--- src/rtl/fp_posit_pkg.sv ---
// Shared widths, derived sizes and decoded-operand records for the FP x posit lane array.
package fp_posit_pkg;

  localparam int FP_EXP_W     = 5;
  localparam int FP_MAN_W     = 10;
  localparam int FP_ACT_W     = 1 + FP_EXP_W + FP_MAN_W;
  localparam int FP_BIAS      = (1 << (FP_EXP_W - 1)) - 1;
  localparam int POS_MAX_PREC = 8;
  localparam int FRAC_MAX     = POS_MAX_PREC - 3;
  localparam int MO           = FP_MAN_W + FRAC_MAX + 2;
  localparam int SCALE_W      = 8;

  typedef struct packed {
    logic                      sign;
    logic                      zero;
    logic                      nar;
    logic signed [SCALE_W-1:0] scale;
    logic [FRAC_MAX-1:0]       frac;
  } posit_dec_t;

  typedef struct packed {
    logic                      sign;
    logic                      zero;
    logic                      nar;
    logic signed [SCALE_W-1:0] exp;
    logic [FP_MAN_W:0]         sig;
  } act_dec_t;

  // Out-of-range word lengths fall back to the widest supported posit.
  function automatic logic [3:0] clamp_prec(input logic [3:0] p);
    if ((p < 4'd3) || (p > 4'(POS_MAX_PREC))) begin
      return 4'(POS_MAX_PREC);
    end else begin
      return p;
    end
  endfunction

  function automatic logic [1:0] clamp_es(input logic [1:0] e);
    if (e == 2'd3) begin
      return 2'd2;
    end else begin
      return e;
    end
  endfunction

endpackage

--- src/rtl/fp_posit_mul_vec_posit_decode.sv ---
// Combinational decode of one posit word (value held in the low `precision` bits).
module posit_decode
  import fp_posit_pkg::*;
(
  input  logic [POS_MAX_PREC-1:0] word,
  input  logic [3:0]              precision,
  input  logic [1:0]              es,
  output posit_dec_t              dec
);

  logic [POS_MAX_PREC-1:0] al_s;
  logic [POS_MAX_PREC-2:0] body_s;
  logic [POS_MAX_PREC-2:0] rem_s;
  logic [3:0]              nb_s;
  logic [2:0]              run_s;
  logic [2:0]              used_s;
  logic                    rb_s;
  logic                    term_s;
  logic                    scan_done_s;
  logic signed [7:0]       k_s;
  logic [1:0]              e_s;

  // Left-align the word, fold negatives to magnitude, then split regime/exponent/fraction
  always_comb begin
    dec         = '0;
    al_s        = word << (4'(POS_MAX_PREC) - precision);
    nb_s        = precision - 4'd1;
    dec.zero    = (al_s == 8'h00);
    dec.nar     = (al_s == 8'h80);
    dec.sign    = al_s[POS_MAX_PREC-1];
    if (al_s[POS_MAX_PREC-1]) begin
      body_s = ~al_s[POS_MAX_PREC-2:0] + 7'd1;
    end else begin
      body_s = al_s[POS_MAX_PREC-2:0];
    end
    rb_s        = body_s[POS_MAX_PREC-2];
    run_s       = 3'd0;
    term_s      = 1'b0;
    scan_done_s = 1'b0;
    for (int i = 0; i < POS_MAX_PREC - 1; i++) begin
      if (!scan_done_s && (4'(i) < nb_s)) begin
        if (body_s[POS_MAX_PREC-2-i] == rb_s) begin
          run_s = run_s + 3'd1;
        end else begin
          term_s      = 1'b1;
          scan_done_s = 1'b1;
        end
      end else begin
        scan_done_s = 1'b1;
      end
    end
    used_s = run_s + {2'b00, term_s};
    rem_s  = body_s << used_s;
    if (rb_s) begin
      k_s = $signed({5'b00000, run_s}) - 8'sd1;
    end else begin
      k_s = 8'sd0 - $signed({5'b00000, run_s});
    end
    // Bits past the end of the word shifted in as zeros, so short exponents pad naturally.
    case (es)
      2'd0: begin
        e_s      = 2'd0;
        dec.frac = rem_s[6:2];
      end
      2'd1: begin
        e_s      = {1'b0, rem_s[6]};
        dec.frac = rem_s[5:1];
      end
      default: begin
        e_s      = rem_s[6:5];
        dec.frac = rem_s[4:0];
      end
    endcase
    dec.scale = (k_s <<< es) + $signed({6'b000000, e_s});
  end

endmodule

--- src/rtl/fp_posit_mul_vec.sv ---
// Multi-lane FP x posit multiplier: bit-serial posit collection, decode, unnormalised multiply.
module fp_posit_mul_vec
  import fp_posit_pkg::*;
#(
  parameter int ACT_WIDTH  = FP_ACT_W,
  parameter int EXP_WIDTH  = FP_EXP_W,
  parameter int MAN_WIDTH  = FP_MAN_W,
  parameter int LANES      = 4,
  parameter int MAX_PREC   = POS_MAX_PREC,
  parameter int EXPO_WIDTH = SCALE_W
) (
  input  logic                                     clk,
  input  logic                                     rst,
  input  logic [ACT_WIDTH-1:0]                     act,
  input  logic [LANES-1:0]                         w,
  input  logic                                     valid,
  input  logic                                     set,
  input  logic [3:0]                               precision,
  input  logic [1:0]                               es,
  output logic [LANES-1:0]                         sign_out,
  output logic [LANES*EXPO_WIDTH-1:0]              exp_out,
  output logic [LANES*(MAN_WIDTH+MAX_PREC-1)-1:0]  mantissa_out,
  output logic                                     done,
  output logic [LANES-1:0]                         zero_out,
  output logic [LANES-1:0]                         NaR_out
);

  localparam int MO_L = MAN_WIDTH + MAX_PREC - 1;

  logic [3:0]           prec_r;
  logic [1:0]           es_r;
  logic [3:0]           cnt_r;
  logic [MAX_PREC-1:0]  sh_r [LANES];
  logic [ACT_WIDTH-1:0] act_cap_r;
  logic                 v1_r;
  logic [MAX_PREC-1:0]  word1_r [LANES];
  logic [ACT_WIDTH-1:0] act1_r;
  logic [3:0]           prec1_r;
  logic [1:0]           es1_r;
  posit_dec_t           pdec_s [LANES];
  act_dec_t             adec_s;
  logic                 v2_r;
  posit_dec_t           pdec2_r [LANES];
  act_dec_t             adec2_r;
  logic [EXP_WIDTH-1:0] aexp_s;
  logic [MAN_WIDTH-1:0] aman_s;
  logic [MO_L-1:0]      prod_s [LANES];
  logic signed [SCALE_W-1:0] sum_s [LANES];

  // Collect stage: configuration, bit-serial shifting and hand-off of completed words
  always_ff @(posedge clk) begin
    if (rst) begin
      prec_r    <= 4'(MAX_PREC);
      es_r      <= 2'd0;
      cnt_r     <= 4'd0;
      act_cap_r <= '0;
      v1_r      <= 1'b0;
      act1_r    <= '0;
      prec1_r   <= 4'(MAX_PREC);
      es1_r     <= 2'd0;
      for (int i = 0; i < LANES; i++) begin
        sh_r[i]    <= '0;
        word1_r[i] <= '0;
      end
    end else if (set) begin
      prec_r <= clamp_prec(precision);
      es_r   <= clamp_es(es);
      cnt_r  <= 4'd0;
      v1_r   <= 1'b0;
      for (int i = 0; i < LANES; i++) begin
        sh_r[i] <= '0;
      end
    end else if (valid) begin
      for (int i = 0; i < LANES; i++) begin
        sh_r[i] <= {sh_r[i][MAX_PREC-2:0], w[i]};
      end
      if (cnt_r == 4'd0) begin
        act_cap_r <= act;
      end
      if (cnt_r == (prec_r - 4'd1)) begin
        cnt_r   <= 4'd0;
        v1_r    <= 1'b1;
        act1_r  <= act_cap_r;
        prec1_r <= prec_r;
        es1_r   <= es_r;
        for (int i = 0; i < LANES; i++) begin
          word1_r[i] <= {sh_r[i][MAX_PREC-2:0], w[i]};
        end
      end else begin
        cnt_r <= cnt_r + 4'd1;
        v1_r  <= 1'b0;
      end
    end else begin
      v1_r <= 1'b0;
    end
  end

  for (genvar g = 0; g < LANES; g++) begin : g_lane
    posit_decode u_dec (
      .word      (word1_r[g]),
      .precision (prec1_r),
      .es        (es1_r),
      .dec       (pdec_s[g])
    );
  end

  assign aexp_s = act1_r[ACT_WIDTH-2 -: EXP_WIDTH];
  assign aman_s = act1_r[MAN_WIDTH-1:0];

  // Activation decode: subnormals use exponent 1-bias with a zero hidden bit
  always_comb begin
    adec_s      = '0;
    adec_s.sign = act1_r[ACT_WIDTH-1];
    adec_s.nar  = &aexp_s;
    adec_s.zero = (aexp_s == {EXP_WIDTH{1'b0}}) && (aman_s == {MAN_WIDTH{1'b0}});
    if (aexp_s == {EXP_WIDTH{1'b0}}) begin
      adec_s.exp = SCALE_W'(1 - FP_BIAS);
      adec_s.sig = {1'b0, aman_s};
    end else begin
      adec_s.exp = SCALE_W'(aexp_s) - SCALE_W'(FP_BIAS);
      adec_s.sig = {1'b1, aman_s};
    end
  end

  // Decode stage register
  always_ff @(posedge clk) begin
    if (rst) begin
      v2_r    <= 1'b0;
      adec2_r <= '0;
      for (int i = 0; i < LANES; i++) begin
        pdec2_r[i] <= '0;
      end
    end else begin
      v2_r    <= v1_r;
      adec2_r <= adec_s;
      for (int i = 0; i < LANES; i++) begin
        pdec2_r[i] <= pdec_s[i];
      end
    end
  end

  // Per-lane significand product and exponent sum
  always_comb begin
    for (int i = 0; i < LANES; i++) begin
      prod_s[i] = MO_L'(adec2_r.sig) * MO_L'({1'b1, pdec2_r[i].frac});
      sum_s[i]  = adec2_r.exp + pdec2_r[i].scale;
    end
  end

  // Multiply stage register: outputs update only on done and hold otherwise
  always_ff @(posedge clk) begin
    if (rst) begin
      done         <= 1'b0;
      sign_out     <= '0;
      exp_out      <= '0;
      mantissa_out <= '0;
      zero_out     <= '0;
      NaR_out      <= '0;
    end else begin
      done <= v2_r;
      if (v2_r) begin
        for (int i = 0; i < LANES; i++) begin
          sign_out[i]                            <= adec2_r.sign ^ pdec2_r[i].sign;
          NaR_out[i]                             <= adec2_r.nar | pdec2_r[i].nar;
          zero_out[i]                            <= !(adec2_r.nar | pdec2_r[i].nar) &&
                                                    (adec2_r.zero | pdec2_r[i].zero);
          exp_out[i*EXPO_WIDTH +: EXPO_WIDTH]    <= EXPO_WIDTH'(sum_s[i]);
          mantissa_out[i*MO_L +: MO_L]           <= prod_s[i];
        end
      end
    end
  end

endmodule

--- config.mk ---
export PLATFORM = asap7
export DESIGN_NAME = fp_posit_mul_vec
export DESIGN_NICKNAME = d
export VERILOG_FILES = /design/src/rtl/fp_posit_pkg.sv /design/src/rtl/fp_posit_mul_vec_posit_decode.sv /design/src/rtl/fp_posit_mul_vec.sv
export SDC_FILE = /design/constraint.sdc
export NUM_CORES = 1
export LEC_CHECK = 0
export ABC_AREA = 1
export BUFFER_PORTS_ARGS = -buffer_cell BUFx2_ASAP7_75t_R
export CAP_MARGIN = 20
export CORE_ASPECT_RATIO = 1.5
export CORE_MARGIN = 1
export CORE_UTILIZATION = 48
export CORNER = BC
export CTS_BUF_LIST = BUFx4_ASAP7_75t_R BUFx8_ASAP7_75t_R
export DETAILED_ROUTE_END_ITERATION = 8
export GPL_ROUTABILITY_DRIVEN = 0
export GPL_TIMING_DRIVEN = 0
export PLACE_DENSITY = 0.71
export SLEW_MARGIN = 20
export SYNTH_ARGS = -nofsm -noshare
export SYNTH_HDL_FRONTEND = slang
export SYNTH_SLANG_ARGS = --single-unit
--- constraint.sdc ---
# times in ps, capacitances in fF
create_clock -name clk -period 1631 [get_ports clk]
set_input_delay 163.1 -clock clk [delete_from_list [all_inputs] [get_ports clk]]
set_output_delay 163.1 -clock clk [all_outputs]
set_load 1 [all_outputs]
Word-level counts from Yosys, hierarchy flattened
Memory sizes are Yosys's and may differ from the RTL's.
Cells that the tools add are included.
- add/sub/neg operators: 50
- multiply operators: 4
- order comparisons: 9
- equality and inequality tests: 31
- shift-type cells: 12
- multiplexer cells: 189
- bitwise operators: 33
- reduce and logical (&&, ||, !) cells: 64
- operators with widths (operator ; number):
    3-bit 2-to-1 mux ; 48
    8-bit 2-to-1 mux ; 16
    1-bit 2-to-1 mux ; 105
    11-bit by 6-bit multiplier with 17-bit output ; 4
    16-bit 2-to-1 mux ; 4
    3-bit by 1-bit adder with 3-bit output, second input constant ; 21
    5-bit one-hot mux with 2 select lines ; 4
    8-bit by 3-bit adder with 8-bit output ; 4
    8-bit adder ; 4
    8-bit == test, second input constant ; 4
    8-bit zero test ; 4
    8-bit by 4-bit left shift with 8-bit output ; 4
    8-bit by 2-bit <<< shifter with 8-bit output ; 4
    7-bit by 1-bit adder with 7-bit output, second input constant ; 4
    7-bit 2-to-1 mux ; 4
    7-bit NOT ; 4
    7-bit by 3-bit left shift with 7-bit output ; 4
    1-bit logical AND ; 26
    1-bit == test ; 24
    1-bit zero test ; 24
    1-bit bitwise OR ; 24
    19-bit 2-to-1 mux ; 1
    2-bit one-hot mux with 2 select lines ; 4
    1-bit by 3-bit subtractor with 4-bit output, first input constant ; 4
    other kinds (26) ; 43
- flip-flop bits (word level): 185
- memory bits (writable): 128
- input bits: 30
- output and inout bits: 113
- memories: 3
- memories (name ; depth ; bits a word ; read ports ; clocked after memory_dff ; write ports ; line ; RTL):
    pdec2_r ; 4 ; 16 ; 4 ; 0 ; 4 ; fp_posit_mul_vec.sv:43 ; posit_dec_t pdec2_r [LANES];
    sh_r ; 4 ; 8 ; 4 ; 0 ; 4 ; fp_posit_mul_vec.sv:33 ; logic [MAX_PREC-1:0] sh_r [LANES];
    word1_r ; 4 ; 8 ; 4 ; 0 ; 4 ; fp_posit_mul_vec.sv:36 ; logic [MAX_PREC-1:0] word1_r [LANES];

Depth between registers and ports, before layout
Gate-level depths: netlist of the first run.
- depth in word-level cells: 28
- depth in mapped cells: 30
- mapped depth without buffers: 28

Cells and area by module
A second synthesis of the first run with hierarchy kept.
- cell total of the unflattened synthesis: 3333
- area total of the unflattened synthesis: 389.330 µm²
- by module, submodules not included (module ; instances ; cells each ; area each (µm²) ; sequential area each (µm²)):
    fp_posit_mul_vec ; 1 ; 2237 ; 275.183 ; 89.521
    posit_decode at g_lane[0].u_dec ... ; 3 ; 267 ; 27.833 ; 0.000
    posit_decode at g_lane[3].u_dec ; 1 ; 295 ; 30.647 ; 0.000

Least setup slack after synthesis of the first run
OpenSTA, ideal clock, no wires.
- path kind: register to register
- start point: register adec2_r[2] (netlist bit)
- end point: register mantissa_out[33]
- data arrival time: 583.1 ps
- setup slack: 1037.8 ps
- stages on the path, launching flop included: 26
- path buffers: 1
- clock period less this slack: 593.2 ps
- cells stage by stage: DFFHQNx1 BUFx2 INVx1 NAND2x1 FAx1 FAx1 FAx1 FAx1 INVx1 FAx1 INVx1 FAx1 INVx1 AO221x1 OA21x2 NAND2x1 AND3x1 AO21x1 OR4x1 NAND2x1 FAx1 INVx1 NAND2x1 AND3x1 NAND2x1 OA211x2
- cells in the longest elaborated chain, start to end: 1
- ends and longest elaborated chain (what ; line ; RTL):
    start: declaration ; fp_posit_mul_vec.sv:44 ; act_dec_t adec2_r;
    start signal: assignment ; fp_posit_mul_vec.sv:135 ; adec2_r <= adec_s;
    11-bit by 6-bit multiplier with 17-bit output ; fp_posit_mul_vec.sv:145 ; prod_s[i] = MO_L'(adec2_r.sig) * MO_L'({1'b1, pdec2_r[i].frac});
    end signal: indexed assignment ; fp_posit_mul_vec.sv:168 ; mantissa_out[i*MO_L +: MO_L] <= prod_s[i];
    end: declaration ; fp_posit_mul_vec.sv:22 ; output logic [LANES*(MAN_WIDTH+MAX_PREC-1)-1:0] mantissa_out,
No other way between the ends.
A chain may end at the register's enable or synchronous reset.

Final worst setup path of the first run
Same ends and word-level chain as after synthesis.

==> flow_summary.ini, run 1 <==
[status]
status = completed

[layout]
regArea_um2 = 88.4
multi_input_area_um2 = 229
fillers = 3938
drive_gt1_share_pct = 27.3
finish.instance_area_um2 = 381
syn2layout_area_growth_pct = 7.48
nNetsFinal = 3372
diodes = 0

[sta]
hold_viol = 0
period_needed_ps = 666
setup_viol = 0
fin_crit_sh_pct = 40.8
fmax_mhz = 1500
hold_slack_ps = 35.2
slew_headroom_pct = 65.0
finClkSkew_ps = 5.51
tns_ps = 0
worst_pin_slew_ps = 112
grt_setup_unrepaired = no
drv_slew = 0

[power_and_ir_drop]
p_sw_uw = 126
p_per_area_nw_per_um2 = 1460
power_frac_seq_pct = 51.4
pwr-share-comb_pct = 5.6
switching_share_pct = 22.7
cellLeakagePower_nw = 269
pwr-share-clk_pct = 43.0
p_int_uw = 429
ir_worst_vdd_mv = 0.621

[placed_design]
dp_hpwl_mm = 7.08
placed_area_um2 = 372
port_buffers = 141

[floorplan]
ios = 143
start_util_pct = 48.6
die_y_um = 35.3
row_count = 122
coreArea_um2 = 729
die_area_um2 = 854
dieWidth_um = 24.2

[clock_tree]
cts_buffers = 36
htree_levels = 2
cts_setup_buffers = 0
cts-hold-fix-buffers = 0
path_clk_slew_ps = 12
cts_resized = 0
cts_tree = done
root_buffer = BUFx8
clock_latency_ps = 67
cts_sinks = 303
cts_buffer_depth = 3

[critical_path]
crit_path_max_fanout = 9
cp.required_ps = 1695
crit_type = reg -> reg
worst_setup_path_end_kind = flip-flop
r2r_setup_slack_ps = 965
cp-start-kind = flip-flop
crit_arrival_ps = 730
reg2regPathDepth = 25

[drt]
postRouteAntennaNets = 0
drc = 0
vias_per_cell = 7.05
first_pass_iters = 4
vias = 24255
drt-total-wl_mm = 8.26
drt_iter0_drc = 428
wl_per_cell_um = 2.40

[yosys]
yosys_warnings = 1
synth_nets = 3193
synth_most_common_cell = INVx1
post-synth-top-area-cell = DFFHQNx1
synth_cell_types = 42
synth_cells = 2996
syn_avg_cell_area_um2 = 0.118
yosys-top-cells-area = DFFHQNx1 25%, NOR2x1 11%, FAx1 9.6%, XOR2x2 7.3%, INVx1 6.9%
async_reset_ff_share_pct = 0
synth_ff_type = DFFHQNx1
syn_area_um2 = 355
synth_top_area_share_pct = 24.9
ys_ff_latch = 303
synth_common_cells = 562 x INVx1, 436 x NOR2x1, 303 x DFFHQNx1
synth-seq-area-share_pct = 24.9

[grt]
grt_pass1_vias = 23143
grt_overflow_total = 0
grt_max_degree = 13
grt_pass1_wl_mm = 12.5
grt_usage_pct = 11.8

[flow_run]
cap_violations = 0

[min_path]
hold_path.class = reg -> reg
hold_depth = 1
## worst max-delay path, stage by stage, from the launching register on
cell      delay [ps]
DFFHQNx1          68
BUFx2             40
INVx1             35
NAND2x1           24
FAx1              50
FAx1              68
FAx1              64
FAx1              27
INVx1             14
FAx1              18
INVx1             17
FAx1              25
INVx1              9
AO221x1           20
OA21x2            15
NAND2x1            8
AND3x1            17
AO21x1            15
OR4x1             14
NAND2x1           10
FAx1              22
INVx1             11
NAND2x1           11
AND3x1            19
NAND2x1            6
OA211x2           26
## placed cells by master, fill, tap and decap left out, drive strengths merged, types with 80 or more instances in the layout
cell	netlist	layout
BUF	152	344
DFFHQN	303	303
NOR2	452	452
AOI21	169	169
NAND2	218	218
AO21	122	122
OAI21	142	142
OA21	143	143
AO32	98	98
FA	167	167
INV	576	586
XOR2	163	163
AND2	80	80
## kinds of logic (layout without fill, tap and decap cells)
logic type      Yosys count  after routing  synth area share (%)
flops                   303            303                  24.9
simple gates            859            859                  22.9
fa+ha+maj               174            174                  9.87
buf+inv                 728            930                  10.6
xor+xnor                193            193                  8.74
compound gates          739            739                  23.0
## layout make-up
type | count | area share, %
clock inverters | 10 | 0.203
repair buffers | 141 | 2.70
well taps | 244 | 1.87
multi-input cells | 1965 | 60.0
inverters | 576 | 6.69
plain buffers | 152 | 3.13
flip-flops and latches | 303 | 23.2
clock buffers | 51 | 2.19
## state kept, by name, summed over array words and instances (netlist names)
register and count:
mantissa_out 68, adec2_r 20, v2_r 1, es1_r 2, es_r 2, cnt_r 4, act1_r 16, zero_out 4
sh_r 28, pdec2_r 60, done 1, sign_out 4, prec_r 4, exp_out 32, NaR_out 4, v1_r 1
word1_r 32, prec1_r 4, act_cap_r 16
## worst paths after layout
kind | from | endpoint
setup / recovery | adec2_r[2] | mantissa_out[33]
hold / removal | act1_r[15] | adec2_r[21]
setup reg to reg | adec2_r[2] | mantissa_out[33]
hold reg to reg | act1_r[15] | adec2_r[21]
## metal layers
metal	vias up	track usage [%]	wire [µm]
M3	1009	30.0	4910
M5	4	3.01	297
M4	181	1.77	518
M2	13620	21.3	2520
M1	9437	-	-
M6	4	0	0
M7	-	0.118	9
## power groups by stage
stage	clock network [mW]	logic (mW)	registers, mW
after floorplan	0	0.0242	0.294
after global placement	0	0.0308	0.294
after detailed placement	0	0.0309	0.294
after CTS	0.240	0.0310	0.286
after global routing	0.249	0.0323	0.285
final	0.239	0.0310	0.285
## metrics by stage
| stage | total power [mW] | setup WS, ps | utilization, % | instances |
|---|---|---|---|---|
| 2_1_floorplan | 0.318 | 1038 | - | 2996 |
| 3_3_place_gp | 0.325 | 969 | 51.0 | 3381 |
| 3_5_place_dp | 0.325 | 969 | 51.0 | 3381 |
| 4_1_cts | 0.557 | 973 | 52.3 | 3442 |
| 5_1_grt | 0.567 | 948 | 52.3 | 3442 |
| 6_report | 0.555 | 965 | 52.3 | 3442 |
Power figures use the tool's default switching activity.
==> run 2, diff against run 1 <==
--- a/config.mk
+++ b/config.mk
@@ -5,7 +5,7 @@
 export SDC_FILE = /design/constraint.sdc
 export NUM_CORES = 1
 export LEC_CHECK = 0
-export ABC_AREA = 1
+export ABC_AREA = 0
 export BUFFER_PORTS_ARGS = -buffer_cell BUFx2_ASAP7_75t_R
 export CAP_MARGIN = 20
 export CORE_ASPECT_RATIO = 1.5
@@ -16,7 +16,7 @@
 export DETAILED_ROUTE_END_ITERATION = 8
 export GPL_ROUTABILITY_DRIVEN = 0
 export GPL_TIMING_DRIVEN = 0
-export PLACE_DENSITY = 0.71
+export PLACE_DENSITY = 0.74
 export SLEW_MARGIN = 20
 export SYNTH_ARGS = -nofsm -noshare
 export SYNTH_HDL_FRONTEND = slang
==> constraint.sdc (replaced) <==
# times in ps, capacitances in fF
create_clock -name clk -period 560 [get_ports clk]
set_input_delay 56 -clock clk [delete_from_list [all_inputs] [get_ports clk]]
set_output_delay 56 -clock clk [all_outputs]
set_load 1 [all_outputs]
==> run 2 against run 1 <==
First-iteration DRC count rose by 28%. Final area shrank 1.6%. Critical endpoint is now mantissa_out[15]. Register-to-register slack lost 990 ps. Critical path depth unchanged. Worst hold slack got worse by 30 ps. Combinational power rose to 3.4 times the previous value. The flow now finishes with violations (negative setup slack). Cell count down 6.2%. Synthesized area shrank 3.0%.
==> flow_summary.ini, run 2 <==
[yosys]
post-synth-top-area-cell = DFFHQNx1
yosys-top-cells-area = DFFHQNx1 26%, FAx1 9.9%, XNOR2x2 7.0%, NOR2x1 6.3%, OA211x2 6.2%
synth-seq-area-share_pct = 25.7
synth-simple-area-share_pct = 22.0
async_reset_ff_share_pct = 0
synthAdderAreaFrac_pct = 12.4
synth_cell_types = 53
synth_ff_type = DFFHQNx1
synth_comb_area_leader = simple AND/OR/NAND/NOR gates
ys_ff_latch = 303
synth_top_area_share_pct = 25.7
syn_area_um2 = 344
synth_common_cells = 385 x INVx1, 303 x DFFHQNx1, 248 x NOR2x1
synth_compound_area_share_pct = 21.1
syn_avg_cell_area_um2 = 0.125
synth_most_common_cell = INVx1
synth_cells = 2744
synth_nets = 2941
synthXorXnorAreaFrac_pct = 9.95
yosys_warnings = 1

[floorplan]
start_util_pct = 48.2
dieWidth_um = 23.9
coreArea_um2 = 713
die_y_um = 34.8
die_area_um2 = 830
row_count = 121
ios = 143

[clock_tree]
cts_tree = done
clock_latency_ps = 66
htree_levels = 2
cts_sinks = 303
path_clk_slew_ps = 12
root_buffer = BUFx8
cts_buffers = 35
cts_buffer_depth = 3

[drt]
wl_per_cell_um = 2.60
vias_per_cell = 7.65
drc = 0
postRouteAntennaNets = 0
drt-total-wl_mm = 8.39
drt_iter0_drc = 547
first_pass_iters = 4
vias = 24705

[layout]
drive_gt1_share_pct = 41.1
final_common_cell = INVx1
diodes = 0
nNetsFinal = 3159
reg_top3 = mantissa_out: 68 flops, pdec2_r: 60 flops
fin_util_pct = 52.6
finish.instance_area_um2 = 375
regMostFlops = mantissa_out
largest_reg_flops = 68
syn2layout_area_growth_pct = 9.00
fillers = 3514
final_cell_mix = 384 x INVx1, 296 x DFFHQNx1, 278 x BUFx2, 247 x NOR2x1, 183 x OA211x2

[placed_design]
placed_area_um2 = 362
dp_hpwl_mm = 6.97
port_buffers = 142
place_ws_ps = -61.7

[sta]
fin_crit_sh_pct = 104
finClkSkew_ps = 5.89
hold_slack_ps = 5.29
grt_setup_unrepaired = yes
fmax_mhz = 1720
period_needed_ps = 580
slew_headroom_pct = 72.1
drv_slew = 0
worst_pin_slew_ps = 89.4
hold_viol = 0
setup_ws_ps = -20.4
setup_viol = 6

[grt]
grt_max_degree = 17
grt_overflow_total = 0
grt_pass1_wl_mm = 12.6
grt_pass1_vias = 23308
grt_usage_pct = 12.0

[critical_path]
r2r-start = adec2_r[2]
worst_setup_path_end_kind = flip-flop
crit_path_start = adec2_r[2]
crit_arrival_ps = 638
reg2regPathDepth = 25
crit_path_max_fanout = 7
crit_type = reg -> reg
rr_endpoint = mantissa_out[15]
cp.required_ps = 617
cp-start-kind = flip-flop
r2r_setup_slack_ps = -20

[status]
violations = negative setup slack
status = finished with violations

[min_path]
hold_depth = 2
holdPathEnd = word1_r[2][0]
hp-start = w[2]
hold_path.class = in -> reg

[power_and_ir_drop]
p_per_area_nw_per_um2 = 4330
cellLeakagePower_nw = 281
ir_worst_vdd_mv = 3.72
power_mw = 1.62

[flow_run]
cap_violations = 0
## run 2: cell types whose count changed in the layout (fill, tap and decap cells not counted), moves of 120 or more
cell	delta
AOI21x1	-150
OA211x2	+146
XNOR2x2	+120
INVx1	-178
NOR2x1	-189
OAI21x1	-121
## run 2: logic make-up after synthesis
| family | count (synthesis) |
|---|---|
| AOI/OAI and AO/OA | 592 |
| xor gates and xnor gates | 213 |
| adders and majority gates | 233 |
| buffers and inverters | 560 |
| DFF | 303 |
| and+or+nand+nor | 843 |
## run 2: per-layer routing
layer	GRT usage [%]	vias to the layer above	part of all wire, %	wire length [µm]
M7	0.0661	-	0.11	9
M6	0.00756	4	0	0
M5	5.21	6	6.5	549
M4	2.20	288	8.1	676
M3	28.2	1500	56	4700
M2	22.1	13767	29	2460
M1	-	9140	-	-
## run 2: report_power, final
group	total [mW]	switching [mW]	internal (mW)
Clock	0.680	0.307	0.373
Sequential	0.838	0.0104	0.828
Combinational	0.104	0.0570	0.0469
Total	1.62	0.374	1.25
## run 2: how the worst max path moves through the flow
| stage | end | slack (ps) | depth (start not counted) |
|---|---|---|---|
| floorplan | mantissa_out[15] | -11 | 24 |
| finish | mantissa_out[15] | -20 | 25 |
| CTS | mantissa_out[31] | -36 | 20 |
| global placement | mantissa_out[31] | -59 | 21 |
| detailed placement | mantissa_out[31] | -62 | 21 |
| global route | mantissa_out[15] | -31 | 25 |
## run 2: area by class of cell
cell class,count,area (µm²),area share (%)
timing repair buffer,185,14.4,3.84
sequential,303,88.5,23.6
buffer,167,13.7,3.66
multi-input combinational,1881,225,60.1
tap,242,7.06,1.88
clock buffer,50,8.02,2.14
clock inverter,12,0.889,0.237
inverter,389,17.1,4.57
## run 2: worst max-delay path: stages (launching register included)
cell	delay (ps)
DFFHQNx2	48
BUFx6f	17
BUFx6f	13
BUFx12f	13
OR2x2	18
FAx1	46
FAx1	48
INVx1	14
FAx1	31
INVx1	13
FAx1	14
INVx1	12
FAx1	21
FAx1	24
INVx1	15
FAx1	24
INVx1	9
MAJx2	21
MAJx2	22
MAJx2	21
MAJx2	21
OR2x2	18
AO21x1	14
OA211x2	27
XNOR2x2	22
OA211x2	19
## run 2: timing repair
action                                 4_1_cts  5_1_grt
gates resized for setup                     16        6
pin swaps                                   29       24
setup endpoints to repair                   11       11
endpoints found under the hold margin        4        0
setup buffers                               26       13
hold buffers                                 4        0
## run 2: per-stage QoR
step	setup TNS, ps	std cells
after floorplan	-10.8	2744
after global placement	-373	3128
after detailed placement	-395	3128
after CTS	-81.1	3216
after global routing	-159	3229
final	-77.8	3229
==> run 3, diff against run 2 <==
--- a/config.mk
+++ b/config.mk
@@ -17,6 +17,7 @@
 export GPL_ROUTABILITY_DRIVEN = 0
 export GPL_TIMING_DRIVEN = 0
 export PLACE_DENSITY = 0.74
+export REMOVE_ABC_BUFFERS = 1
 export SLEW_MARGIN = 20
 export SYNTH_ARGS = -nofsm -noshare
 export SYNTH_HDL_FRONTEND = slang
==> run 3 against run 2 <==
The run still ends with negative setup slack unresolved. Routed wire length decreased by 16%. Worst setup slack improved by 20 ps. Cell count decreased by 3.2%. Clock-buffer cell count decreased by 2. Final area decreased by 0.76%. Critical path depth decreased by 1. Global-route usage decreased by 1.9 points. Critical endpoint is now mantissa_out[67]. Largest cell class unchanged. Largest power group unchanged.
==> flow_summary.ini, run 3 (synthesized netlist as in run 2, its figures left out) <==
[grt]
gr-usage-m2_pct = 18.0
grt_max_degree = 67
grt_usage_pct = 10.1
m4_usage_pct = 1.75
grt_pass1_vias = 22257
grt_pass1_wl_mm = 11.1
grt_overflow_total = 0
top_usage_layer = M3
grt_use_m3_pct = 24.8

[power_and_ir_drop]
power_frac_seq_pct = 52.5
cellLeakagePower_nw = 285
pwr-share-comb_pct = 6.3
p_sw_uw = 359
switching_share_pct = 22.5
ir_worst_vdd_mv = 4.03
p_int_mw = 1.24
pwr-share-clk_pct = 41.2
power_mw = 1.60
p_per_area_nw_per_um2 = 4290

[layout]
nNetsFinal = 3060
drive_gt1_share_pct = 40.0
largest_reg_flops = 68
reg_top3 = mantissa_out: 68 flops, pdec2_r: 60 flops
fillers = 3408
regMostFlops = mantissa_out
diodes = 0
final_common_cell = INVx1
finalNonFillerCells = 3126
syn2layout_area_growth_pct = 8.18
final_cell_mix = 382 x INVx1, 275 x DFFHQNx1, 245 x NOR2x1, 183 x OA211x2, 171 x NAND2x1

[drt]
vias = 23371
postRouteAntennaNets = 0
drc = 0
drt-total-wl_mm = 7.09
first_pass_iters = 4
vias_per_cell = 7.48
wl_per_cell_um = 2.27
drt_iter0_drc = 572

[clock_tree]
cts_sinks = 303
root_buffer = BUFx8
cts_tree = done
cts_buffers = 34
clock_latency_ps = 66
cts_buffer_depth = 3
path_clk_slew_ps = 12
htree_levels = 2

[floorplan]
start_util_pct = 48.2
coreArea_um2 = 713
row_count = 121
die_y_um = 34.8
ios = 143
dieWidth_um = 23.9
die_area_um2 = 830

[min_path]
hold_path.class = in -> reg
hold_depth = 3

[sta]
finClkSkew_ps = 5.39
grt_setup_unrepaired = yes
drv_slew = 0
setup_ws_ps = -0.806
setup_viol = 1
fin_crit_sh_pct = 100
fmax_mhz = 1780
hold_slack_ps = 7.21
slew_headroom_pct = 34.2
period_needed_ps = 561
tns_ps = -0.806
worst_pin_slew_ps = 210
hold_viol = 0

[critical_path]
reg2regPathDepth = 24
slowest_stage = DFFHQNx3
path_buf_inv = 5
worst_setup_path_end_kind = flip-flop
crit_type = reg -> reg
cp-start-kind = flip-flop
critPathMostFrequentCell = MAJx2
cp.required_ps = 612
cp_top_family = adder cells
crit_cells = 24
crit_arrival_ps = 612
cp_cell_sequence = BUFx4f -> BUFx6f -> NOR2x1 -> XNOR2x2 -> XNOR2x2 -> AND2x2 -> FAx1 -> INVx1 -> AND2x2 -> FAx1 -> INVx1 -> FAx1 -> INVx1 -> FAx1 -> MAJx2 -> MAJx2 -> MAJx2 -> MAJx2 -> MAJx2 -> MAJx2 -> AO21x1 -> AO21x1 -> OA211x2 -> AOI211x1
critical-path-max-stage-delay_ps = 61
r2r_setup_slack_ps = -0.8
crit_path_max_fanout = 12

[status]
status = finished with violations
violations = negative setup slack

[placed_design]
port_buffers = 142
dp.cells = 2974
dp_hpwl_mm = 5.39
place_ws_ps = -125

[flow_run]
cap_violations = 0
==> run 3: cell count changes in the layout (fill, tap and decap cells not counted), sizes merged <==
cell	delta
INV	-3
BUF	-100
==> run 3: area by class of cell <==
| class | instances | area (µm²) | area share (%) |
|---|---|---|---|
| well taps | 242 | 7.06 | 1.90 |
| inverters | 389 | 17.2 | 4.62 |
| flip-flops and latches | 303 | 88.9 | 23.9 |
| repair buffers | 254 | 24.9 | 6.69 |
| clock inverters | 9 | 0.685 | 0.184 |
| clock buffers | 48 | 7.81 | 2.10 |
| multi-input cells | 1881 | 225 | 60.6 |
==> run 3: metal layers <==
metal  vias to the layer above  wire length (µm)  part of all wire, %
M1                        8937                 -                    -
M2                       13039              2080                   29
M3                        1173              4130                   58
M4                         222               472                  6.7
M5                           0               403                  5.7
M6                           0                 0                    0
M7                           -                 0                    0
==> run 3: worst reg2reg max path: cells and delay by family (launching register included) <==
family | cells | stage delay (ps)
flip-flops | 1 | 61
AO/OA/AOI/OAI | 4 | 67
buffers and inverters | 5 | 84
adder cells (fa/ha/maj) | 10 | 233
AND/OR/NAND/NOR | 3 | 51
XOR/XNOR | 2 | 52
==> run 3: metrics by stage <==
| stage | util [%] | instance area (µm²) |
|---|---|---|
| finish | 52.2 | 372 |
| global route | 52.2 | 372 |
| CTS | 51.5 | 367 |
| detailed placement | 49.5 | 353 |
| global placement | 48.8 | 348 |
| floorplan | - | 331 |
==> run 3: power groups by stage <==
stage | Clock (mW) | Combinational (mW) | Sequential, mW
floorplan | 0 | 0.0763 | 0.863
global placement | 0 | 0.0974 | 0.865
detailed placement | 0 | 0.0982 | 0.864
CTS | 0.669 | 0.0993 | 0.839
global route | 0.695 | 0.104 | 0.839
finish | 0.659 | 0.100 | 0.839
==> run 3: what timing repair did <==
action	CTS	global route
hold endpoints to repair	3	0
pin swaps	30	26
resized for setup	34	14
hold buffers	3	0
endpoints found under the setup margin	25	17
setup buffers	46	42
==> run 3: final timing paths <==
check / startpoint / endpoint
worst max-delay path: adec2_r[2] / mantissa_out[67]
worst min-delay path: w[1] / sh_r[1][0]
worst max register to register: adec2_r[2] / mantissa_out[67]
worst min register to register: v1_r / v2_r
